===== src/rtl/led_scan_pkg.sv =====
// Shared constants and types for the 7-segment scan decoder: active-low glyphs
// (bit6=a .. bit0=g), the strobe FSM state type and the digit-index type.
package led_scan_pkg;

  localparam logic [6:0] SEG_0     = 7'b0000001;
  localparam logic [6:0] SEG_1     = 7'b1001111;
  localparam logic [6:0] SEG_2     = 7'b0010010;
  localparam logic [6:0] SEG_3     = 7'b0000110;
  localparam logic [6:0] SEG_4     = 7'b1001100;
  localparam logic [6:0] SEG_5     = 7'b0100100;
  localparam logic [6:0] SEG_6     = 7'b0100000;
  localparam logic [6:0] SEG_7     = 7'b0001111;
  localparam logic [6:0] SEG_8     = 7'b0000000;
  localparam logic [6:0] SEG_9     = 7'b0000100;
  localparam logic [6:0] SEG_A     = 7'b0001000;
  localparam logic [6:0] SEG_B     = 7'b1100000;
  localparam logic [6:0] SEG_C     = 7'b0110001;
  localparam logic [6:0] SEG_D     = 7'b1000010;
  localparam logic [6:0] SEG_E     = 7'b0110000;
  localparam logic [6:0] SEG_F     = 7'b0111000;
  localparam logic [6:0] SEG_BLANK = 7'b1111111;

  typedef enum logic {S_BLANK, S_ON} state_t;

  typedef logic [1:0] digit_idx_t;

endpackage


===== src/rtl/seg7_to_hex.sv =====
// Combinational inverse of the hex glyph table: active-low segment pattern in,
// nibble plus a hit flag out (hit=0 for blank or any non-hex pattern).
module seg7_to_hex
  import led_scan_pkg::*;
(
  input  logic [6:0] seg_i,
  output logic [3:0] nib_o,
  output logic       hit_o
);

  always_comb begin
    nib_o = 4'h0;
    hit_o = 1'b1;
    case (seg_i)
      SEG_0:   nib_o = 4'h0;
      SEG_1:   nib_o = 4'h1;
      SEG_2:   nib_o = 4'h2;
      SEG_3:   nib_o = 4'h3;
      SEG_4:   nib_o = 4'h4;
      SEG_5:   nib_o = 4'h5;
      SEG_6:   nib_o = 4'h6;
      SEG_7:   nib_o = 4'h7;
      SEG_8:   nib_o = 4'h8;
      SEG_9:   nib_o = 4'h9;
      SEG_A:   nib_o = 4'hA;
      SEG_B:   nib_o = 4'hB;
      SEG_C:   nib_o = 4'hC;
      SEG_D:   nib_o = 4'hD;
      SEG_E:   nib_o = 4'hE;
      SEG_F:   nib_o = 4'hF;
      default: hit_o = 1'b0;
    endcase
  end

endmodule


===== src/rtl/led_scan_decoder.sv =====
// Recovers the 16-bit message from a multiplexed 7-segment scan and flags
// malformed scans. Define LED_SCAN_TIMEOUT_EN to drop lock after TIMEOUT idle cycles.
module led_scan_decoder
  import led_scan_pkg::*;
#(
  parameter int MIN_ON  = 1,
  parameter int CNT_W   = 4,
  parameter int TIMEOUT = 64
) (
  input  logic        clk,
  input  logic        reset,
  input  logic        an3,
  input  logic        an2,
  input  logic        an1,
  input  logic        an0,
  input  logic [6:0]  led_in,
  output logic [15:0] ch_out,
  output logic        frame_valid,
  output logic        locked,
  output logic        seg_error,
  output logic        order_error
);

  if (MIN_ON > (2 ** CNT_W) - 1) begin : g_min_on_chk
    $error("MIN_ON can never be reached by the saturating strobe counter");
  end
  if (TIMEOUT < 1) begin : g_timeout_chk
    $error("TIMEOUT must be at least 1");
  end

  logic [3:0]       s_an_q;
  logic [6:0]       s_led_q;
  state_t           state_q, state_d;
  digit_idx_t       k_q, k_d, k_in;
  logic [6:0]       led_lat_q, led_lat_d;
  logic [CNT_W-1:0] cnt_q, cnt_d;
  digit_idx_t       exp_q, exp_d, exp_c;
  logic [3:0][3:0]  dig_q, dig_d;
  logic             pend_q, pend_d;
  logic [15:0]      ch_q, ch_d;
  logic             fv_q, fv_d;
  logic             locked_q, locked_d, locked_c;
  logic             serr_q, serr_d;
  logic             oerr_q, oerr_d;
  logic             single, illegal, same, strobe_end, store;
  logic [3:0]       nib;
  logic             hit;
  logic             timeout_hit;

  // Input sample stage: every decision below uses these registered copies.
  always_ff @(posedge clk) begin
    if (reset) begin
      s_an_q  <= 4'hF;
      s_led_q <= SEG_BLANK;
    end else begin
      s_an_q  <= {an3, an2, an1, an0};
      s_led_q <= led_in;
    end
  end

  always_comb begin
    single  = 1'b0;
    illegal = 1'b0;
    k_in    = 2'd0;
    case (s_an_q)
      4'b0111: begin single = 1'b1; k_in = 2'd3; end
      4'b1011: begin single = 1'b1; k_in = 2'd2; end
      4'b1101: begin single = 1'b1; k_in = 2'd1; end
      4'b1110: begin single = 1'b1; k_in = 2'd0; end
      4'b1111: ;
      default: illegal = 1'b1;
    endcase
  end

  seg7_to_hex u_seg7_to_hex (
    .seg_i (led_lat_q),
    .nib_o (nib),
    .hit_o (hit)
  );

  always_comb begin
    state_d    = state_q;
    k_d        = k_q;
    led_lat_d  = led_lat_q;
    cnt_d      = cnt_q;
    exp_c      = exp_q;
    dig_d      = dig_q;
    locked_c   = locked_q;
    ch_d       = ch_q;
    pend_d     = 1'b0;
    fv_d       = 1'b0;
    serr_d     = 1'b0;
    oerr_d     = 1'b0;
    store      = 1'b0;
    same       = single && (k_in == k_q) && (s_led_q == led_lat_q);
    strobe_end = (state_q == S_ON) && !same;

    if (pend_q) begin
      ch_d     = dig_q;
      fv_d     = 1'b1;
      locked_c = 1'b1;
    end

    if ((state_q == S_ON) && same) begin
      cnt_d = (&cnt_q) ? cnt_q : cnt_q + 1'b1;
    end

    // Strobe evaluation; digit 3 always restarts a frame without complaint.
    if (strobe_end && (int'(cnt_q) >= MIN_ON)) begin
      if (!hit) begin
        serr_d   = 1'b1;
        locked_c = 1'b0;
        exp_c    = 2'd3;
      end else if (k_q == 2'd3) begin
        dig_d[3] = nib;
        exp_c    = 2'd2;
        store    = 1'b1;
      end else if (k_q == exp_q) begin
        dig_d[k_q] = nib;
        store      = 1'b1;
        if (k_q == 2'd0) begin
          pend_d = 1'b1;
          exp_c  = 2'd3;
        end else begin
          exp_c  = exp_q - 1'b1;
        end
      end else begin
        oerr_d   = 1'b1;
        locked_c = 1'b0;
        exp_c    = 2'd3;
      end
    end

    if ((state_q == S_BLANK) || strobe_end) begin
      if (single) begin
        state_d   = S_ON;
        k_d       = k_in;
        led_lat_d = s_led_q;
        cnt_d     = CNT_W'(1);
      end else begin
        state_d   = S_BLANK;
      end
    end

    // Several anodes low at once; a same-cycle seg_error keeps priority.
    if (illegal) begin
      locked_c = 1'b0;
      exp_c    = 2'd3;
      pend_d   = 1'b0;
      oerr_d   = !serr_d;
    end
  end

`ifdef LED_SCAN_TIMEOUT_EN
  localparam int IDLE_W = $clog2(TIMEOUT + 1);

  logic [IDLE_W-1:0] idle_q, idle_d;

  always_comb begin
    timeout_hit = !store && (idle_q == IDLE_W'(TIMEOUT - 1));
    if (store) begin
      idle_d = '0;
    end else if (idle_q == IDLE_W'(TIMEOUT)) begin
      idle_d = idle_q;
    end else begin
      idle_d = idle_q + 1'b1;
    end
  end

  always_ff @(posedge clk) begin
    if (reset) begin
      idle_q <= '0;
    end else begin
      idle_q <= idle_d;
    end
  end
`else
  assign timeout_hit = 1'b0;
`endif

  assign locked_d = timeout_hit ? 1'b0 : locked_c;
  assign exp_d    = timeout_hit ? 2'd3 : exp_c;

  // Control and output registers.
  always_ff @(posedge clk) begin
    if (reset) begin
      state_q  <= S_BLANK;
      exp_q    <= 2'd3;
      pend_q   <= 1'b0;
      ch_q     <= 16'h0000;
      fv_q     <= 1'b0;
      locked_q <= 1'b0;
      serr_q   <= 1'b0;
      oerr_q   <= 1'b0;
    end else begin
      state_q  <= state_d;
      exp_q    <= exp_d;
      pend_q   <= pend_d;
      ch_q     <= ch_d;
      fv_q     <= fv_d;
      locked_q <= locked_d;
      serr_q   <= serr_d;
      oerr_q   <= oerr_d;
    end
  end

  // Strobe latches and digit store; only meaningful once the FSM has set them.
  always_ff @(posedge clk) begin
    k_q       <= k_d;
    led_lat_q <= led_lat_d;
    cnt_q     <= cnt_d;
    dig_q     <= dig_d;
  end

  assign ch_out      = ch_q;
  assign frame_valid = fv_q;
  assign locked      = locked_q;
  assign seg_error   = serr_q;
  assign order_error = oerr_q;

endmodule


===== config.mk =====
export PLATFORM = ihp-sg13g2
export DESIGN_NAME = led_scan_decoder
export DESIGN_NICKNAME = d
export VERILOG_FILES = /design/src/rtl/led_scan_pkg.sv /design/src/rtl/seg7_to_hex.sv /design/src/rtl/led_scan_decoder.sv
export SDC_FILE = /design/constraint.sdc
export NUM_CORES = 1
export LEC_CHECK = 0
export ABC_AREA = 1
export ABC_CLOCK_PERIOD_IN_PS = 1800
export BUFFER_PORTS_ARGS = -buffer_cell sg13g2_buf_2
export CAP_MARGIN = 20
export CORE_MARGIN = 22
export CORE_UTILIZATION = 55
export DETAILED_ROUTE_END_ITERATION = 10
export GPL_TIMING_DRIVEN = 0
export PLACE_DENSITY = 0.86
export SYNTH_ARGS = -nofsm -noshare
export SYNTH_HDL_FRONTEND = slang
export SYNTH_HIERARCHICAL = 1
export SYNTH_SLANG_ARGS = --single-unit

===== constraint.sdc =====
create_clock -name clk -period 1.8 [get_ports clk]
set_input_delay 0.09 -clock clk [delete_from_list [all_inputs] [get_ports clk]]
set_output_delay 0.09 -clock clk [all_outputs]
set_load 0.05 [all_outputs]

* Yosys cells after proc, flatten, opt, wreduce, memory -nomap -nowiden
Index checks and enable logic that the tools add are counted.
Storage, ports and cells: word-level logic and storage cells 105, register bits after elaboration 64, input bits 13, output and inout port bits 20
Operators by class: mux-type cells 32, magnitude comparators 3, eq/ne operators 24, bitwise logic cells 6, add/sub/neg operators 2, reduce and logical (&&, ||, !) cells 21
Operator list (number):
- $pmux W4 S15 | 1
- $eq A7 B6 Y1 const B | 5
- $eq A7 B7 Y1 const B | 4
- $mux W4 | 6
- $mux W1 | 17
- $bwmux W16 | 1
- $eq A4 B4 Y1 const B | 4
- $mux W16 | 1
- $reduce_or A16 Y1 | 1
- $eq A7 B3 Y1 const B | 2
- $eq A7 B4 Y1 const B | 2
- $demux W4 S2 | 1
- $mux W2 | 4
- $reduce_and A4 Y1 | 2
- $eq A7 B1 Y1 const B | 1
- $eq A7 B5 Y1 const B | 1
- $eq A7 B7 Y1 | 1
- $logic_not A7 Y1 | 1
- $logic_and A1 B1 Y1 | 6
- $not A1 Y1 | 6
- $pmux W2 S3 | 1
- $reduce_or A6 Y1 | 1
- $reduce_or A5 Y1 | 1
- $add A4 B1 Y4 const B | 1
- other kinds (15) | 17

* Longest topological paths before layout
Gate-level depths: netlist of the first run.
word-level depth 11, mapped depth 13, mapped depth without buffers 13

* By module
The synthesis of the first run kept the hierarchy.
By module, submodules not included:
- led_scan_decoder | area each 5272.6 µm², cells an instance 319, instances 1, sequential area each 3135.3 µm²
- seg7_to_hex | area each 600.6 µm², cells an instance 71, instances 1, sequential area each 0.0 µm²

* Worst setup path before layout of the first run
No wires, ideal clock.
path type register to register, from register led_lat_q[0], to register dig_q[4] in the netlist's numbering, period minus slack after synthesis 1.392 ns, buffers on the path 1, library setup time 0.118 ns, setup slack 0.408 ns, data arrival time 1.274 ns, cell stages (with the launch flop) 12, required time 1.682 ns, path through dfrbpq_1 -> nor2_2 -> nand2_2 -> nor2_2 -> a21oi_2 -> nor2b_2 -> nand2_1 -> nand3_1 -> nor3_2 -> buf_8 -> nand3_1 -> nand2_1
Between the ends: elaborated cells on any way between the ends 26, classes of those cells 16 x eq/ne; 3 x mux; 7 x reduce/logical
RTL lines:
- start, declared | line led_scan_decoder.sv:35 | logic [6:0] led_lat_q, led_lat_d;
- start signal, assigned | line led_scan_decoder.sv:210 | led_lat_q <= led_lat_d;
- $eq A7 B1 Y1, or another cell as far along | line seg7_to_hex.sv:14 | case (seg_i)
- $reduce_or A16 Y1 (no source line) (*)
- $mux W1 (*) | line seg7_to_hex.sv:14
- named net hit | line led_scan_decoder.sv:47 | logic hit;
- $reduce_and A4 Y1 (no source line) (*)
- end signal, assigned | line led_scan_decoder.sv:212 | dig_q <= dig_d;
- end, declared | line led_scan_decoder.sv:38 | logic [3:0][3:0] dig_q, dig_d;
The timed path passes the listed nets; every way through them passes the cells marked *. A chain may end at the register's enable or synchronous reset.

* Worst setup path in the final report of the first run
from register led_lat_q[6], to register dig_q[0] in the netlist's numbering
Same word-level chain as after synthesis.

==> flow_summary.ini, run 1 <==
[outcome]
status = finished with violations
violations = fanout limit

[global_route]
antenna_found_initial = 0
gr-total-overflow = 0
grt_util_all_layers_pct = 6.40
grt_pass1_wl_um = 15600
grt_max_degree = 17
grt_pass1_vias = 2628

[power_and_ir_drop]
leakagePower_uw = 0.245
p_sw_share_pct = 19.1
switchingPower_uw = 678
powerDensity_mw_per_mm2 = 486
sequentialPowerShare_pct = 59.5
comb_power_share_pct = 11.5
vdd_drop_max_mv = 6.66
total_power_uw = 3550
power.internal_uw = 2870
pwr-share-clk_pct = 29.1

[die]
dieArea_mm2 = 0.0217
start_util_pct = 55.8
die_w_um = 147
die_height_um = 147
core_area_mm2 = 0.0105
taps = 0
pin_count = 33
row_count = 27

[sta]
fmax_mhz = 582
drv_slew = 0
skew_ps = 3.07
fin_crit_ps = 1720
hold_viol_final = 0
setup_viol = 0
max_slew_margin_pct = 91.6
tightest_slew_ps = 211
post-route-period-util_pct = 95.4
finalSetupTns_ps = 0
fanout_violations = 1

[routing]
vias = 2688
drtIter0Drc = 115
drc_errors = 0
vias_per_cell = 5.12
wl_per_cell_um = 18.5
drt.antenna.violating_nets = 0
dr.pass1.iters = 4
wl_um = 9720

[cts]
clockBufferDepth = 2
root_buffer = buf_4
htree_levels = 4
clk_pin_slew_ps = 30
tritoncts = done
cts_buffers = 17
clock_sinks = 64
clk_latency_ps = 330

[flow_run]
maxCapViolations = 0

[setup_path]
critPathArrivalTime_ps = 1930
critical_path.top_delay_family = simple AND/OR/NAND/NOR gates
cpMaxStageDelayCell = dfrbpq_1
start_kind = register
cp_slowest_stage_delay_ps = 260
crit_buf_inv = 3
path_cells = inv_2 -> nor3_1 -> nand3_1 -> nand3_1 -> nor2b_2 -> nand2_1 -> nand3_1 -> nor3_2 -> buf_8 -> buf_1 -> nand3_1 -> nand2_1
cp.required_ps = 2010
worstSetupPathType = reg2reg
cp-end-kind = register
crit_fanout = 8
cp_common_cell = nand3_1

[logic_synthesis]
synthCells = 390
synth_seq_cells = 64
ys_warn_count = 4
synth-seq-area-share_pct = 53.4
synth.top_cell.area_share_pct = 53.4
post_synth_num_cell_types = 25
synth_top_area_cell = dfrbpq_1
synth.area.top_cells = dfrbpq_1 (53%), nand2_1 (7.9%), nor2_1 (5.8%)
netlist_area_mm2 = 0.00587
avgSynthCellArea_um2 = 15.1

[layout]
diodes = 0
fillers = 505
area_growth_pct = 24.4
multi_input_area_mm2 = 0.00233
drive_above_1_share_pct = 16.8
register_area_mm2 = 0.00314
layout.nets = 540

[placement]
port_buffers = 32
gp_congestion = 0.500
dp_hpwl_um = 7620

[min_path]
worstHoldPathType = in2reg
## cells in the mapped netlist (all sizes together)
cell / number
nand2: 75
nor2: 57
tiehi: 1
buf: 11
dfrbpq: 64
and2: 2
nand3: 29
nand4: 2
nor2b: 3
a22oi: 2
inv: 48
xnor2: 6
nand2b: 18
xor2: 1
a21oi: 33
nor3: 10
o21ai: 28
## final timing paths
path	slack, ps	start	cells after the start	endpoint
setup / recovery	80	led_lat_q[6]$_DFFE_PP_	12	dig_q[0]$_DFFE_PP_
hold / removal	270	reset	3	frame_valid$_SDFF_PP0_
setup reg to reg	80	led_lat_q[6]$_DFFE_PP_	12	dig_q[0]$_DFFE_PP_
hold reg to reg	290	dig_q[11]$_DFFE_PP_	2	dig_q[11]$_DFFE_PP_
## power groups by stage
| stage | logic [µW] | registers [µW] | clock network [µW] |
|---|---|---|---|
| finish | 408 | 2110 | 1030 |
| global route | 455 | 2120 | 1110 |
| CTS | 401 | 2100 | 1060 |
| detailed placement | 383 | 2120 | 0 |
| global placement | 356 | 2120 | 0 |
| floorplan | 291 | 2110 | 0 |
## tightest hold or removal path, delay by kind of cell
family / cells / cell delay (ps)
buffers and inverters: 2 / 440
AND/OR/NAND/NOR: 1 / 40
## sequential cells by signal, summed over array words and instances, names as in the netlist
signal	flops
ch_out	16
dig_q	16
led_lat_q	7
s_led_q	7
cnt_q	4
s_an_q	4
exp_q	2
k_q	2
frame_valid	1
locked	1
order_error	1
pend_q	1
seg_error	1
state_q	1
## metal layers
metal,routed length (µm),GRT usage (%),vias to the layer above
Metal5,1,0,-
Metal3,3680,9.08,57
Metal4,393,0.279,2
Metal1,-,-,1505
Metal2,5650,17.3,1124
## placed cells by master (no fill, tap or decap), drive strengths merged, types with 12 or more instances in the layout
master | synthesis | routed
a21oi | 33 | 33
tiehi | 1 | 64
nand2b | 18 | 18
inv | 48 | 48
buf | 11 | 71
nand3 | 29 | 29
nor2 | 57 | 57
dlygate4sd3 | 0 | 12
nand2 | 75 | 75
o21ai | 28 | 28
dfrbpq | 64 | 64
## final cells by class
class,count,area share (%)
Buffer,11,1.96
Clock buffer,17,5.37
Inverter,48,3.68
Multi-Input combinational cell,266,31.9
Sequential cell,64,43.0
Tie cell,64,6.36
Timing Repair Buffer,55,7.75
## cell families after synthesis
family / synth area share [%]
flip-flops: 53.4
AND/OR/NAND/NOR: 27.9
other: 0.124
XOR/XNOR: 1.73
buffers and inverters: 7.01
AO/OA/AOI/OAI: 9.88
## stage by stage
step | setup slack [ps] | cell area, µm² | cells | hold slack, ps | util [%]
2_1_floorplan | 408 | 6330 | 453 | 143 | -
3_3_place_gp | 183 | 6620 | 485 | 245 | 62.9
3_5_place_dp | -35.1 | 6690 | 495 | 249 | 63.5
4_1_cts | 88.2 | 7290 | 525 | 261 | 69.2
5_1_grt | -9.31 | 7300 | 525 | 257 | 69.4
6_report | 83.1 | 7300 | 525 | 271 | 69.4
## repair_timing
action	4_1_cts	5_1_grt
resized for setup	0	5
hold buffers	12	0
endpoints found under the hold margin	14	0
pin swaps	1	1
setup buffers	1	0
setup endpoints to repair	8	12
Note: power is estimated with default switching activity, not from simulation.
==> run 2, diff against run 1 <==
CORE_UTILIZATION = 50   (was 55)
GPL_TIMING_DRIVEN = default   (was 0)
PLACE_DENSITY = 0.8   (was 0.86)
==> flow_summary.ini, run 2 (synthesis results as in run 1) <==
[die]
dieArea_mm2 = 0.0232
core_area_mm2 = 0.0114
die_w_um = 152
row_count = 28
start_util_pct = 51.4
taps = 0
pin_count = 33
die_height_um = 152

[cts]
clk_latency_ps = 330
htree_levels = 4
clockBufferDepth = 2
clk_pin_slew_ps = 30
root_buffer = buf_4
tritoncts = done
clock_sinks = 64
cts_buffers = 17

[sta]
hold_viol_final = 0
rsz0062_at_grt = false
finalSetupTns_ps = 0
skew_ps = 3.26
fmax_mhz = 622
setup_viol = 0
drv_slew = 0
fanout_violations = 1
fin_crit_ps = 1610
tightest_slew_ps = 354
max_slew_margin_pct = 85.9
post-route-period-util_pct = 89.3

[layout]
area_growth_pct = 22.3
postLayoutCoreUtil_pct = 62.8
fillers = 618
drive_above_1_share_pct = 15.2
fin_area_mm2 = 0.00718
layout.nets = 534
most-common-layout-cells = nand2_1 (64), dfrbpq_1 (64), tiehi (64), nor2_1 (47), inv_1 (44)
diodes = 0

[setup_path]
cp-end-kind = register
cpMaxStageDelayCell = dfrbpq_1
cp.required_ps = 2010
critPathArrivalTime_ps = 1820
start_kind = register
crit_fanout = 8
cp_slowest_stage_delay_ps = 250
path_cells = inv_2 -> nor3_1 -> nand3_1 -> nand3_1 -> nor2b_2 -> nand2_1 -> nand3_1 -> nor3_2 -> buf_2 -> nand2_2 -> nand2_1 -> nand2_1
worstSetupPathType = reg2reg

[placement]
port_buffers = 32
placed_area_mm2 = 0.00657
gp_congestion = 0.496
dp_hpwl_um = 7140

[outcome]
status = finished with violations
violations = fanout limit

[global_route]
grt_pass1_vias = 2697
gr-total-overflow = 0
grt_pass1_wl_um = 15200
antenna_found_initial = 0
grt_max_degree = 17
grt_util_all_layers_pct = 5.77

[routing]
vias_per_cell = 5.17
dr.pass1.iters = 4
vias = 2684
wl_per_cell_um = 17.8
drtIter0Drc = 93
wl_um = 9240
drt.antenna.violating_nets = 0
drc_errors = 0

[power_and_ir_drop]
powerDensity_mw_per_mm2 = 491
vdd_drop_max_mv = 4.76
leakagePower_uw = 0.299

[min_path]
worstHoldPathType = reg2reg

[flow_run]
maxCapViolations = 0
[run 2: through the flow]
step | std cells | worst slack [ps] | total power (µW) | hold WS, ps
after floorplan | 453 | 408 | 2400 | 143
after detailed placement | 486 | 157 | 2480 | 253
final | 519 | 193 | 3530 | 285
after global routing | 519 | 35.5 | 3670 | 267
after CTS | 515 | 138 | 3550 | 274
after global placement | 486 | 229 | 2460 | 253
[run 2: area by class of cell]
type | count | area, µm² | area share (%)
tie cells | 64 | 464 | 6.47
inverters | 48 | 269 | 3.74
repair buffers | 60 | 604 | 8.41
clock buffers | 17 | 392 | 5.46
flip-flops and latches | 64 | 3140 | 43.6
multi-input cells | 266 | 2320 | 32.3
[run 2: timing repair]
item	4_1_cts	5_1_grt
hold endpoints to repair	14	0
hold buffers	12	0
setup endpoints to repair	0	7
setup buffers	0	4
resized for setup	0	0
[run 2: power by group]
part           switching [µW]  internal [µW]
logic                     238            133
clock network             380            668
registers                66.6           2040
total                     685           2840
[run 2: layer usage]
layer	routed length (µm)	part of all wire, %	up-vias	track usage, %
Metal5	14	0.15	-	0
Metal4	268	2.9	2	0
Metal3	3680	40	49	8.63
Metal2	5280	57	1141	15.3
Metal1	-	-	1492	-
[run 2: worst paths after layout]
check	cells after the start	endpoint	slack [ps]	from
max reg2reg	12	dig_q[11]$_DFFE_PP_	190	led_lat_q[6]$_DFFE_PP_
min reg2reg	2	dig_q[2]$_DFFE_PP_	290	dig_q[2]$_DFFE_PP_
max	12	dig_q[11]$_DFFE_PP_	190	led_lat_q[6]$_DFFE_PP_
min	2	dig_q[2]$_DFFE_PP_	290	dig_q[2]$_DFFE_PP_
[run 2: worst max-delay path, delay by kind of cell (launching register included)]
kind	cells	cell delay, ps
and+or+nand+nor	10	1010
DFF	1	250
buffers and inverters	2	240
==> run 3, diff against run 2 <==
CORE_UTILIZATION = 55   (was 50)
PLACE_DENSITY = 0.86   (was 0.8)
==> flow_summary.ini, run 3 (synthesis results as in run 1) <==
[placement]
port_buffers = 32
dp_slack_ps = 155
gp_congestion = 0.500
dp_hpwl_um = 7030

[die]
die_w_um = 147
row_count = 27
taps = 0
pin_count = 33
core_area_mm2 = 0.0105
die_height_um = 147
start_util_pct = 55.8
dieArea_mm2 = 0.0217

[sta]
skew_ps = 5.58
fmax_mhz = 615
post-route-period-util_pct = 90.4
drv_slew = 0
finalSetupTns_ps = 0
postLayoutSetupSlackWorst_ps = 173
rsz0062_at_grt = false
fanout_violations = 1
setup_viol = 0
tightest_slew_ps = 242
fin_crit_ps = 1630
hold_viol_final = 0
max_slew_margin_pct = 90.3

[setup_path]
worstSetupStartpoint = led_lat_q[1]$_DFFE_PP_
critPathArrivalTime_ps = 1830
start_kind = register
crit_fanout = 7
worstSetupPathType = reg2reg
ff2ff_path_depth = 14
cp-end-kind = register
cp.required_ps = 2000
r2r_start = led_lat_q[1]$_DFFE_PP_

[cts]
htree_levels = 4
clock_sinks = 64
clockBufferDepth = 2
tritoncts = done
root_buffer = buf_4
clk_latency_ps = 330
cts_resized = 0
cts_buffers = 17
clk_pin_slew_ps = 30

[flow_run]
maxCapViolations = 0

[routing]
vias_per_cell = 5.19
vias = 2691
drc_errors = 0
drt.antenna.violating_nets = 0
drtIter0Drc = 111
wl_um = 9360
dr.pass1.iters = 5
wl_per_cell_um = 18.1

[global_route]
antenna_found_initial = 0
grt_util_all_layers_pct = 6.26
grt_pass1_wl_um = 15300
grt_pass1_vias = 2620
gr-total-overflow = 0
grt_max_degree = 17

[layout]
drive_above_1_share_pct = 15.6
layout.nets = 533
area_growth_pct = 22.2
most-common-layout-cells = nand2_1 (64), dfrbpq_1 (64), tiehi (64), nor2_1 (47), inv_1 (44)
postLayoutCoreUtil_pct = 68.2
diodes = 0

[min_path]
holdPathStages = 3
worstHoldPathType = in2reg
worstHoldStart = reset

[power_and_ir_drop]
vdd_drop_max_mv = 5.22
leakagePower_uw = 0.250
powerDensity_mw_per_mm2 = 489

[outcome]
status = finished with violations
violations = fanout limit
run 3: changes by cell type in the layout (fill, tap and decap cells not counted):
| cell | before | now |
|---|---|---|
| buf_2 | 33 | 35 |
| buf_1 | 15 | 12 |
run 3: worst paths after layout:
check	endpoint	slack [ps]
setup / recovery	dig_q[5]$_DFFE_PP_	170
hold / removal	frame_valid$_SDFF_PP0_	280
setup reg to reg	dig_q[5]$_DFFE_PP_	170
hold reg to reg	dig_q[10]$_DFFE_PP_	290
run 3: layer usage:
layer / part of all wire [%] / routed length, µm / vias to the layer above / global-route usage [%]
Metal1: - / - / 1487 / -
Metal2: 59 / 5540 / 1153 / 17.2
Metal3: 38 / 3590 / 51 / 8.80
Metal4: 2.4 / 228 / 0 / 0.0644
Metal5: 0 / 0 / - / 0
run 3: worst max-delay path: stages, from the launching register on:
cell and delay (ps):
dfrbpq_1 260, inv_1 60, nor2_1 130, nand2_1 90, nor2_1 90, nor2_1 70, nand2_1 50, nor2_1 30
nand2_1 90, nand3_1 120, nor3_2 160, buf_2 140, nand2_2 80, nand2_1 60, nand2_1 80
run 3: cell type report:
class | instances | area (µm²)
flip-flops and latches | 64 | 3140
clock buffers | 17 | 392
repair buffers | 59 | 601
inverters | 48 | 269
multi-input cells | 266 | 2320
tie cells | 64 | 464
fillers | 515 | 3350
run 3: power by group:
part           internal (µW)  switching, µW
Clock                    668            365
Sequential              2040           66.8
Combinational            133            235
Total                   2840            666
run 3: per-stage QoR:
step / instances / hold slack (ps) / area [µm²] / power, µW
final: 518 / 281 / 7180 / 3510
after global routing: 518 / 257 / 7180 / 3640
after CTS: 515 / 271 / 7160 / 3520
after detailed placement: 486 / 252 / 6570 / 2470
after global placement: 486 / 249 / 6570 / 2450
after floorplan: 453 / 143 / 6330 / 2400
run 3: timing repair:
item,CTS,global route
hold buffers,12,0
endpoints found under the hold margin,14,0
setup buffers,0,3
setup endpoints to repair,0,5
